## src/rtl/neuron_pkg.sv

```systemverilog
// Shared types and helpers for the LIF neuron array.
// FSM states, reset-mode codes, saturation limits.
package neuron_pkg;

  typedef enum logic {
    ST_IDLE = 1'b0,
    ST_SCAN = 1'b1
  } state_e;

  localparam logic RESET_ZERO     = 1'b0;
  localparam logic RESET_SUBTRACT = 1'b1;

  function automatic longint sat_max(input int w);
    return (longint'(1) <<< (w - 1)) - 1;
  endfunction

  function automatic longint sat_min(input int w);
    return -(longint'(1) <<< (w - 1));
  endfunction

endpackage

```

## src/rtl/neuron_sat_add.sv

```systemverilog
// Signed saturating adder of width W.
// a_i + b_i clamped to the W-bit signed range on sum_o.
module neuron_sat_add
  import neuron_pkg::*;
#(
  parameter int W = 16
) (
  input  logic signed [W-1:0] a_i,
  input  logic signed [W-1:0] b_i,
  output logic signed [W-1:0] sum_o
);

  localparam logic signed [W-1:0] MAXV = W'(sat_max(W));
  localparam logic signed [W-1:0] MINV = W'(sat_min(W));

  logic [W:0] s;

  assign s = {a_i[W-1], a_i} + {b_i[W-1], b_i};

  always_comb begin
    sum_o = s[W-1:0];
    if (s[W] != s[W-1]) begin
      sum_o = s[W] ? MINV : MAXV;
    end
  end

endmodule

```

## src/rtl/neuron_array_lif.sv

```systemverilog
// Array of leaky integrate-and-fire neurons with scan FSM.
// Ports: update in, tick/scan control, spike out, debug read.
module neuron_array_lif
  import neuron_pkg::*;
#(
  parameter int NUM_NEURONS            = 8,
  parameter int BIT_WIDTH_ADDR         = 3,
  parameter int BIT_WIDTH_MEMBRANE     = 16,
  parameter int BIT_WIDTH_BIG_MEMBRANE = 16,
  parameter int BIT_WIDTH_REFRAC       = 4
) (
  input  logic                                     clk,
  input  logic                                     reset_n,
  input  logic signed [BIT_WIDTH_MEMBRANE-1:0]     threshold_i,
  input  logic [3:0]                               leak_shift_i,
  input  logic                                     reset_mode_i,
  input  logic [BIT_WIDTH_REFRAC-1:0]              refractory_i,
  input  logic                                     update_valid_i,
  output logic                                     update_ready_o,
  input  logic [BIT_WIDTH_ADDR-1:0]                update_addr_i,
  input  logic signed [BIT_WIDTH_MEMBRANE-1:0]     update_value_i,
  input  logic                                     big_clear_i,
  input  logic                                     timestep_tick_i,
  output logic                                     spike_valid_o,
  output logic [BIT_WIDTH_ADDR-1:0]                spike_addr_o,
  output logic [NUM_NEURONS-1:0]                   spike_vector_o,
  output logic                                     scan_done_o,
  output logic                                     tick_overrun_o,
  input  logic [BIT_WIDTH_ADDR-1:0]                rd_addr_i,
  output logic signed [BIT_WIDTH_MEMBRANE-1:0]     membrane_o,
  output logic signed [BIT_WIDTH_BIG_MEMBRANE-1:0] big_membrane_o
);

  localparam int N  = NUM_NEURONS;
  localparam int AW = BIT_WIDTH_ADDR;
  localparam int MW = BIT_WIDTH_MEMBRANE;
  localparam int BW = BIT_WIDTH_BIG_MEMBRANE;
  localparam int RW = BIT_WIDTH_REFRAC;

  logic signed [MW-1:0] mem_q [N];
  logic signed [BW-1:0] big_q [N];
  logic [RW-1:0]        ref_q [N];

  state_e        state_q, state_d;
  logic [AW-1:0] idx_q, idx_d;
  logic          done_q, done_d;
  logic          sv_q;
  logic [AW-1:0] sa_q;
  logic [N-1:0]  vec_q, acc_q;
  logic          ovr_q;

  logic idle, scan, accept, last;

  assign idle   = (state_q == ST_IDLE);
  assign scan   = (state_q == ST_SCAN);
  assign accept = update_valid_i && idle;
  assign last   = (idx_q == AW'(N - 1));

  logic signed [MW-1:0] upd_sum;
  logic signed [BW-1:0] big_sum, big_ext;

  assign big_ext = BW'(update_value_i);

  neuron_sat_add #(.W(MW)) u_upd (
    .a_i   (mem_q[update_addr_i]),
    .b_i   (update_value_i),
    .sum_o (upd_sum)
  );

  neuron_sat_add #(.W(BW)) u_big (
    .a_i   (big_q[update_addr_i]),
    .b_i   (big_ext),
    .sum_o (big_sum)
  );

  logic signed [MW-1:0] sm, shr, leaked;
  logic signed [MW-1:0] sub, neg_thr, scan_m;
  logic                 fire;
  logic [N-1:0]         one_hot;

  assign sm      = mem_q[idx_q];
  assign shr     = sm >>> leak_shift_i;
  assign leaked  = (leak_shift_i == 4'd0) ? sm : sm - shr;
  assign fire    = (ref_q[idx_q] == '0) && (leaked >= threshold_i);
  assign neg_thr = -threshold_i;
  assign one_hot = N'(1) << idx_q;

  neuron_sat_add #(.W(MW)) u_thr (
    .a_i   (leaked),
    .b_i   (neg_thr),
    .sum_o (sub)
  );

  always_comb begin
    scan_m = leaked;
    if (fire) begin
      scan_m = (reset_mode_i == RESET_SUBTRACT) ? sub : '0;
    end
  end

  always_comb begin
    state_d = state_q;
    idx_d   = idx_q;
    done_d  = 1'b0;
    unique case (state_q)
      ST_IDLE: begin
        if (timestep_tick_i) begin
          state_d = ST_SCAN;
          idx_d   = '0;
        end
      end
      ST_SCAN: begin
        idx_d = idx_q + AW'(1);
        if (last) begin
          state_d = ST_IDLE;
          done_d  = 1'b1;
        end
      end
      default: state_d = ST_IDLE;
    endcase
  end

  always_ff @(posedge clk or negedge reset_n) begin
    if (!reset_n) begin
      state_q <= ST_IDLE;
      idx_q   <= '0;
      done_q  <= 1'b0;
      sv_q    <= 1'b0;
      sa_q    <= '0;
      vec_q   <= '0;
      acc_q   <= '0;
      ovr_q   <= 1'b0;
    end else begin
      state_q <= state_d;
      idx_q   <= idx_d;
      done_q  <= done_d;
      sv_q    <= scan && fire;
      sa_q    <= idx_q;
      if (scan && timestep_tick_i) ovr_q <= 1'b1;
      if (scan) begin
        if (last) begin
          vec_q <= acc_q | (fire ? one_hot : '0);
          acc_q <= '0;
        end else if (fire) begin
          acc_q <= acc_q | one_hot;
        end
      end
    end
  end

  always_ff @(posedge clk or negedge reset_n) begin
    if (!reset_n) begin
      for (int i = 0; i < N; i++) begin
        mem_q[i] <= '0;
        big_q[i] <= '0;
        ref_q[i] <= '0;
      end
    end else begin
      if (idle && big_clear_i) begin
        for (int i = 0; i < N; i++) big_q[i] <= '0;
      end else if (accept) begin
        big_q[update_addr_i] <= big_sum;
      end
      if (accept && ref_q[update_addr_i] == '0) begin
        mem_q[update_addr_i] <= upd_sum;
      end
      if (scan) begin
        if (ref_q[idx_q] != '0) begin
          ref_q[idx_q] <= ref_q[idx_q] - RW'(1);
        end else begin
          mem_q[idx_q] <= scan_m;
          if (fire) ref_q[idx_q] <= refractory_i;
        end
      end
    end
  end

  assign update_ready_o = idle;
  assign spike_valid_o  = sv_q;
  assign spike_addr_o   = sa_q;
  assign spike_vector_o = vec_q;
  assign scan_done_o    = done_q;
  assign tick_overrun_o = ovr_q;
  assign membrane_o     = mem_q[rd_addr_i];
  assign big_membrane_o = big_q[rd_addr_i];

endmodule

```

## config.mk

```make
export PLATFORM = asap7
export DESIGN_NAME = neuron_array_lif
export DESIGN_NICKNAME = d
export VERILOG_FILES = /design/src/rtl/neuron_pkg.sv /design/src/rtl/neuron_sat_add.sv /design/src/rtl/neuron_array_lif.sv
export SDC_FILE = /design/constraint.sdc
export NUM_CORES = 1
export LEC_CHECK = 0
export ABC_CLOCK_PERIOD_IN_PS = 870
export BUFFER_PORTS_ARGS = -buffer_cell BUFx2_ASAP7_75t_R
export CAP_MARGIN = 20
export CORE_MARGIN = 2.5
export CORE_UTILIZATION = 55
export CORNER = BC
export CTS_CLUSTER_DIAMETER = 5
export DETAILED_ROUTE_END_ITERATION = 8
export GPL_ROUTABILITY_DRIVEN = 0
export PLACE_DENSITY = 0.74
export SLEW_MARGIN = 20
export SYNTH_ARGS = -nofsm -noshare
export SYNTH_HDL_FRONTEND = slang
export SYNTH_HIERARCHICAL = 1
export SYNTH_MINIMUM_KEEP_SIZE = 0
export SYNTH_SLANG_ARGS = --single-unit
```

## constraint.sdc

```tcl
# times in ps, capacitances in fF
create_clock -name clk -period 870 [get_ports clk]
set_input_delay 174 -clock clk [delete_from_list [all_inputs] [get_ports clk]]
set_output_delay 174 -clock clk [all_outputs]
set_load 2 [all_outputs]
```

==> run summary, run 1 <==
Status -> finished clean
Clock buffer depth -> 3
First-pass GRT wire length -> 17900 um
Synth top cells by count -> NAND2x1 (418), OA211x2 (387), INVx1 (326)
Min Tclk post-route -> 839 ps
Worst skew pair latency -> 77 ps
Synth area leaders -> DFFASRHQNx1 (29%), OA211x2 (11%), NAND2x1 (8.8%), OA21x2 (5.7%), OAI22x1 (4.4%)
Root Driver -> BUFx8
Initial DRC Count -> 1011
# rows -> 101
# diodes -> 0
Fillers -> 4148
Post-CTS sizing -> 0
CP endpoint kind -> flip-flop
RSZ-0062 raised after global routing -> false
DPL Wire Length -> 8500 um
Hold Crit Class -> reg2reg
Core Util, Final -> 61.0%
R2R depth -> 30
I/O Pins -> 99
Number of H-tree levels -> 2
Final setup viols -> 0
Dominant synthesized flop cell -> DFFASRHQNx1
Share of the synthesized area in the top cell type -> 28.6%
Max frequency -> 1190 MHz
Max-slew violation count -> 0
Initial core utilization -> 55.6%
Max-cap viol count -> 0
Worst hold slack -> 39.1 ps
Die X -> 32.5 um
CTS Buf Count -> 48
Total clock sinks -> 314
CP required -> 923 ps
Crit share post-route -> 96.5%
Final #Nets -> 3669
Share of layout cells above drive strength 1 -> 37.2%
Kind of critical path -> reg2reg
Slowest cell on crit path -> DFFASRHQNx1
Die area -> 1060 um2
Worst-path clk slew -> 9 ps
Average size of a mapped cell -> 0.125 um2
CTS hold repair buffers -> 0
Highest metal used -> M6
TritonCTS clock tree -> built
Layout Skew -> 9.29 ps
Post-synth top area cell -> DFFASRHQNx1
DR WL M4 -> 2500 um
Largest net degree at the start of global routing -> 133
Yosys Warn Count -> 35
Core footprint -> 748 um2
Asr flop ratio synth -> 100%
Number of global-route vias before repair -> 29027
Routed Antenna Nets -> 0
Cells on Worst Hold Path -> 1
Top-count cell post-synth -> NAND2x1
Post-synthesis sequential area ratio -> 28.6%
Startpoint types -> flip-flop
Routed wl M3 -> 5730 um
Final setup TNS -> 0 ps
WL/cell -> 3.21 um
GR Overflow Total -> 0
Port bufs -> 98
Gate Count Post-Synth -> 3327
DRT Wirelength -> 12500 um
Worst-margin pin slew -> 295 ps
Vias per cell -> 9.12
Seq cells post-synth -> 314
CP Data Arrival Time -> 893 ps
Vias -> 35540
DRC Markers -> 0
M2 Routed Length -> 3870 um
Die H -> 32.5 um
Synthesized area -> 416 um2
Final Hold Fails -> 0
Drt pass-1 iters -> 5
Syn-to-layout area delta -> 9.56%
Slew headroom -> 7.66%
Distinct cell type count after synthesis -> 49
CP peak stage delay -> 69 ps
Gr usage total -> 13.4%
Critical Path Fanout Max -> 14
==> cells in the final DEF, fill, tap and decap left out, types with 45 or more instances in the layout <==
master       synthesis  final
NAND2x1            418    417
OA211x2            387    387
INVx1              326    325
DFFASRHQNx1        314    314
TIEHIx1              1    314
OA21x2             231    231
AO21x1             191    191
AND2x2             162    162
OAI22x1            125    125
OR3x1              115    114
BUFx2              242    100
NOR2x1              94     94
OR2x2               79     79
XOR2x2              77     77
AND3x1              70     70
AO221x1             56     56
MAJx2               55     55
BUFx3               17     51
OR4x1               48     48
BUFx16f              0     45
==> cells by family (layout without fill, tap and decap cells) <==
family | Yosys count | after routing | synth area share (%)
AOI/OAI and AO/OA | 1198 | 1198 | 34.1
xor gates and xnor gates | 112 | 112 | 4.32
adders and majority gates | 62 | 62 | 2.08
buffers and inverters | 592 | 597 | 8.23
DFF | 314 | 314 | 28.6
other | 1 | 314 | 0.0105
and+or+nand+nor | 1048 | 1048 | 22.6
==> cell type report <==
| cell class | count | area, um2 | share of cell area [%] |
|---|---|---|---|
| Timing Repair Buffer | 185 | 17.7 | 3.89 |
| Clock buffer | 58 | 16.4 | 3.61 |
| Multi-Input combinational cell | 2420 | 263 | 57.7 |
| Tie cell | 314 | 13.7 | 3.01 |
| Inverter | 327 | 14.3 | 3.14 |
| Tap cell | 253 | 7.38 | 1.62 |
| Sequential cell | 314 | 119 | 26.1 |
| Clock inverter | 27 | 4.40 | 0.966 |
==> flip-flops by register name, indices dropped and copies added, names as in the netlist <==
signal / count
spike_valid_o: 1
ref_q: 32
idx_q: 3
spike_addr_o: 3
big_q: 128
scan: 1
acc_q: 8
spike_vector_o: 8
mem_q: 128
tick_overrun_o: 1
scan_done_o: 1
==> worst max-delay path: cells and delay by family (launching register included) <==
kind | cells | cell delay (ps)
AOI/OAI and AO/OA | 13 | 300
xor gates and xnor gates | 1 | 26
and+or+nand+nor | 8 | 213
buffers and inverters | 6 | 115
adders and majority gates | 2 | 73
DFF | 1 | 69
==> metal layers <==
metal  GRT usage [%]  up-vias
M1                 -    12140
M2              31.7    19314
M3              25.7     3709
M4              5.85      363
M5              2.60       14
M6                 0        0
M7                 0        -
==> per-stage QoR <==
step           area, um2  setup WS [ps]  cells
3_5_place_dp         432          -29.5   3795
3_3_place_gp         431          -23.3   3786
6_report             456           30.5   3898
2_1_floorplan        430           23.8   3640
5_1_grt              456           18.4   3898
4_1_cts              453           2.10   3880
==> path summary, 6_finish.rpt <==
check                               endpoint         startpoint  slack (ps)
max                                mem_q[37]           idx_q[0]          31
min                        spike_vector_o[7]  spike_vector_o[7]          39
min reg2reg                spike_vector_o[7]  spike_vector_o[7]          39
min in group asynchronous        scan_done_o            reset_n          93
max in group asynchronous           big_q[8]            reset_n         550
max reg2reg                        mem_q[37]           idx_q[0]          31
==> repair_timing <==
action,in CTS,in global routing
setup endpoints to repair,0,88
endpoints found under the hold margin,0,0
setup buffers,0,7
Power of run 1 is left out: the tool's default activity adds up to more than one toggle a clock period on the data nets, which glitch-free logic cannot reach.
==> run 2: changes to the inputs <==
CAP_MARGIN = not set   (was 20)
RECOVER_POWER = 25   (was not set)
==> run summary, run 2 (synthesized netlist as in run 1, its figures left out) <==
Syn-to-layout area delta -> 8.70%
I/O Pins -> 99 (unchanged)
Worst Slack Setup Final -> 30.9 ps (+0.377 ps)
# rows -> 101 (unchanged)
Min Tclk post-route -> 839 ps (-0.377 ps)
Routed Antenna Nets -> 0 (unchanged)
Largest net degree at the start of global routing -> 133 (unchanged)
Final setup viols -> 0 (unchanged)
Post-CTS Setup Bufs -> 0 (unchanged)
CP Data Arrival Time -> 894 ps (about the same)
DRT Wirelength -> 12500 um (-0.43%)
CTS Buf Count -> 48 (unchanged)
Total clock sinks -> 314 (unchanged)
Top flop regs -> big_q x128, mem_q x128, ref_q x32
GR Overflow Total -> 0 (unchanged)
RSZ-0062 raised after global routing -> false
Max frequency -> 1190 MHz (about the same)
Port bufs -> 98 (unchanged)
Die area -> 1060 um2 (unchanged)
Number of H-tree levels -> 2 (unchanged)
Max-cap viol count -> 1 (+1)
# diodes -> 0 (unchanged)
Die X -> 32.5 um (unchanged)
CP endpoint kind -> flip-flop
Commonest non-fill, non-tap cell in the layout -> NAND2x1
Post-CTS sizing -> 0 (unchanged)
Vias -> 35139 (-1.1%)
Worst-margin pin slew -> 419 ps (+123 ps)
Crit share post-route -> 96.4% (about the same)
WL/cell -> 3.21 um (about the same)
CP required -> 925 ps (about the same)
Die H -> 32.5 um (unchanged)
Initial core utilization -> 55.6% (unchanged)
Hold Crit Class -> reg2reg
Number of global-route vias before repair -> 28818 (-0.72%)
DPL Wire Length -> 8410 um (-0.99%)
Vias per cell -> 9.05 (-0.72%)
Failing checks -> max-capacitance violations, max-slew violations
CP peak stage delay -> 68 ps (about the same)
Root Driver -> BUFx8
Drt pass-1 iters -> 8 (+3)
Worst skew pair latency -> 76 ps (about the same)
Slowest cell on crit path -> DFFASRHQNx1
Slew headroom -> -30.9% (-39 points)
Max-slew violation count -> 149 (+149)
Worst-path clk slew -> 10 ps (about the same)
Final #Nets -> 3650 (-0.52%)
Status -> complete, but fails checks
Startpoint types -> flip-flop
Gr usage total -> 13.4% (-0.023 points)
Initial DRC Count -> 1200 (+19%)
Critical Path Fanout Max -> 14 (unchanged)
Commonest non-fill, non-tap cells in the layout -> NAND2x1 (417), OA211x2 (387), INVx1 (325)
Kind of critical path -> reg2reg
TritonCTS clock tree -> built
Final setup TNS -> 0 ps (unchanged)
Pre-CTS setup slack -> -30.3 ps (-0.881 ps)
Fillers -> 4094 (-1.3%)
Layout Skew -> 10.2 ps (+0.865 ps)
First-pass GRT wire length -> 17900 um (-0.21%)
CTS hold repair buffers -> 0 (unchanged)
Share of layout cells above drive strength 1 -> 36.9% (-0.28 points)
Final Hold Fails -> 0 (unchanged)
DRC Markers -> 0 (unchanged)
Core footprint -> 748 um2 (unchanged)
Clock buffer depth -> 3 (unchanged)
-- run 2: layout make-up --
type | instances | area (um2) | share of cell area [%]
Sequential cell | 314 | 119 | 26.3
Multi-Input combinational cell | 2420 | 263 | 58.1
Clock inverter | 28 | 4.29 | 0.948
Tap cell | 253 | 7.38 | 1.63
Timing Repair Buffer | 166 | 14.1 | 3.11
Tie cell | 314 | 13.7 | 3.04
Inverter | 327 | 14.3 | 3.17
Clock buffer | 60 | 16.6 | 3.68
-- run 2: critical path: cells and delay by family, from the launching register on --
family          cells  cell delay (ps)
flops               1               68
buf+inv             5               90
simple gates       10              260
compound gates     12              302
fa+ha+maj           2               79
-- run 2: worst paths after layout --
check	startpoint	to	slack (ps)	depth (start not counted)
max	idx_q[0]	mem_q[122]	31	29
min	acc_q[7]	acc_q[7]	40	1
max reg2reg	idx_q[0]	mem_q[122]	31	29
min reg2reg	acc_q[7]	acc_q[7]	40	1
max in group asynchronous	reset_n	big_q[44]	403	3
min in group asynchronous	reset_n	scan_done_o	131	1
-- run 2: stage by stage --
stage | hold WS [ps] | cell area (um2) | instances | util (%)
2_1_floorplan | 38.1 | 430 | 3640 | -
3_3_place_gp | 39.6 | 431 | 3786 | 57.6
3_5_place_dp | 39.6 | 431 | 3786 | 57.6
4_1_cts | 40.2 | 452 | 3874 | 60.4
5_1_grt | 41.8 | 452 | 3882 | 60.5
6_report | 39.9 | 452 | 3882 | 60.5
-- run 2: per-layer routing --
layer	wire, um	GRT usage (%)
M7	0	0
M6	27	0
M5	295	2.10
M4	2460	5.60
M3	5770	25.9
M2	3900	32.0
Power of run 2 is left out for the same reason.
==> run 3: changes to the inputs <==
CORE_ASPECT_RATIO = 1.1   (was not set)
SYNTH_HIERARCHICAL = not set   (was 1)
SYNTH_MINIMUM_KEEP_SIZE = not set   (was 0)
==> run summary, run 3 <==
I/O Pins -> 99 (unchanged)
Average size of a mapped cell -> 0.135 um2 (+7.9%)
Routed Antenna Nets -> 0 (unchanged)
Final #Nets -> 3161 (-13%)
CP peak stage delay -> 47 ps (-21 ps)
Post-synthesis sequential area ratio -> 31.7% (+3.1 points)
R2R depth -> 35 (+21%)
Kind of critical path -> reg2reg
GRT M3 Usage -> 30.7% (+4.8 points)
Delay-heaviest family, CP -> compound AO/OA/AOI/OAI gates
Max-cap viol count -> 1 (unchanged)
Crit path to -> mem_q[96]
Core footprint -> 671 um2 (-10%)
Die X -> 29.9 um (-7.9%)
Distinct cell type count after synthesis -> 46 (-6.1%)
Share of the synthesized area in the top cell type -> 31.7% (+3.1 points)
Max-slew violation count -> 180 (+21%)
# rows -> 100 (-0.99%)
Synthesized area -> 376 um2 (-9.7%)
Worst-path clk slew -> 9 ps (about the same)
Worst skew pair latency -> 76 ps (about the same)
Top-count cell post-synth -> DFFASRHQNx1
DRT Wirelength -> 12200 um (-2.0%)
CP endpoint kind -> flip-flop
Failing checks -> max-capacitance violations, max-slew violations
Top cell by count, worst path -> OR4x1
CP required -> 928 ps (+3 ps)
Number of H-tree levels -> 2 (unchanged)
DPL Wire Length -> 8390 um (-0.24%)
RSZ-0062 raised after global routing -> false
Final setup viols -> 0 (unchanged)
Most Crowded Layer GR -> M3
WL/cell -> 3.66 um (+14%)
TritonCTS clock tree -> built
Worst hold slack -> 38.9 ps (-0.979 ps)
Initial core utilization -> 56.1% (+0.43 points)
Asr flop ratio synth -> 100% (unchanged)
Syn-to-layout area delta -> 10.0%
Gr usage total -> 14.4% (+0.95 points)
Leak -> 0.222 uW
M4 Usage GRT -> 5.17% (-0.43 points)
Critical Path Fanout Max -> 30 (+16)
DRC Markers -> 0 (unchanged)
Synth area leaders -> DFFASRHQNx1 (32%), OAI22x1 (8.7%), NAND2x1 (5.4%), OA211x2 (4.5%), BUFx2 (4.2%)
CP bufs+invs -> 5 (unchanged)
Drt pass-1 iters -> 4 (-4)
Fillers -> 3395 (-17%)
Die H -> 32.4 um (-0.26%)
Beginning of the critical path -> idx_q[1]
Crit share post-route -> 98.2% (+1.7 points)
Initial DRC Count -> 1025 (-15%)
Slew headroom -> -24.6% (+6.3 points)
Port bufs -> 98 (unchanged)
Vias -> 32110 (-8.6%)
P per Cell Area -> 16000 nW/um2
Startpoint types -> flip-flop
Global-route M2 utilization -> 29.1% (-2.9 points)
Seq cells post-synth -> 314 (unchanged)
Reg-to-Reg End -> mem_q[96]
CTS Buf Count -> 44 (-8.3%)
Hold Crit Class -> reg2reg
Slowest cell on crit path -> DFFASRHQNx1
GR Overflow Total -> 0 (unchanged)
Design area -> 414 um2 (-8.6%)
Layout Skew -> 8.51 ps (-1.65 ps)
Worst-margin pin slew -> 399 ps (-20.2 ps)
First-pass GRT wire length -> 17200 um (-3.8%)
Commonest non-fill, non-tap cells in the layout -> DFFASRHQNx1 (314), TIEHIx1 (314), INVx1 (237)
Max frequency -> 1170 MHz (-1.7%)
Worst VDD drop -> 0.0119 V
Post-CTS Setup Bufs -> 0 (unchanged)
CTS hold repair buffers -> 0 (unchanged)
Yosys Warn Count -> 1 (-97%)
Share of layout cells above drive strength 1 -> 30.8% (-6.1 points)
Die area -> 970 um2 (-8.2%)
Post-synth top area cell -> DFFASRHQNx1
# diodes -> 0 (unchanged)
Reg-to-reg critical path startpoint -> idx_q[1]
Top flop regs -> big_q x128, mem_q x128, ref_q x32
Total clock sinks -> 314 (unchanged)
Root Driver -> BUFx8
Post-CTS sizing -> 0 (unchanged)
Clock buffer depth -> 3 (unchanged)
Number of global-route vias before repair -> 27623 (-4.1%)
Gate Count Post-Synth -> 2785 (-16%)
CP Data Arrival Time -> 911 ps (+18 ps)
WP depth -> 35 (+21%)
Final Hold Fails -> 0 (unchanged)
Status -> complete, but fails checks
Placed inst area -> 394 um2 (-8.6%)
Synth top cells by count -> DFFASRHQNx1 (314), INVx1 (241), NAND2x1 (231)
R2r setup slk -> 16 ps (-15 ps)
Largest net degree at the start of global routing -> 134 (+0.75%)
Vias per cell -> 9.64 (+6.5%)
Min Tclk post-route -> 854 ps (+14.8 ps)
Dominant synthesized flop cell -> DFFASRHQNx1
-- run 3: cell type report --
type,count,area (um2),area share (%)
multi-input combinational,1995,229,55.3
sequential,314,119,28.8
clock buffer,57,16.1,3.90
timing repair buffer,183,15.2,3.67
tie,314,13.7,3.32
inverter,244,10.8,2.60
tap,200,5.83,1.41
clock inverter,25,4.10,0.990
-- run 3: metal layers --
| layer | vias to the layer above | wire length [um] |
|---|---|---|
| M2 | 17275 | 3200 |
| M3 | 3737 | 6070 |
| M5 | 21 | 729 |
| M1 | 10490 | - |
| M4 | 583 | 2180 |
| M7 | - | 3 |
| M6 | 4 | 21 |
-- run 3: power by group --
part / switching (uW) / internal (uW) / leakage (uW)
logic: 2530 / 2100 / 0.170
registers: 296 / 836 / 0.0342
clock network: 307 / 544 / 0.0182
-- run 3: cell families (layout without fill, tap and decap cells) --
logic type      after synthesis  in the layout  share of synthesized area, %
fa+ha+maj                    84             84                          3.18
flops                       314            314                          31.7
xor+xnor                     90             90                          3.84
simple gates                797            797                          19.1
buf+inv                     475            509                          7.47
compound gates             1024           1024                          34.7
other cells                   1            314                        0.0116
-- run 3: worst min-delay path by stage --
stage	start	end	slack, ps	cells after the start
finish	big_q[113]	big_q[113]	39	1
global route	big_q[69]	big_q[69]	40	1
CTS	big_q[113]	big_q[113]	39	1
detailed placement	big_q[113]	big_q[113]	39	1
global placement	big_q[127]	big_q[127]	39	1
floorplan	big_q[113]	big_q[113]	37	1
-- run 3: metrics by stage --
step	utilization [%]	instances	setup slack (ps)	power [uW]	TNS [ps]
after floorplan	-	3098	-0.219	5080	-0.219
after global placement	58.7	3249	-0.146	5650	-0.253
after detailed placement	58.7	3249	-8.66	5690	-82.3
after CTS	61.7	3331	23.5	6550	0
after global routing	61.7	3332	1.00	6760	0
final	61.7	3332	16.1	6610	0
Power figures use the tool's default switching activity.
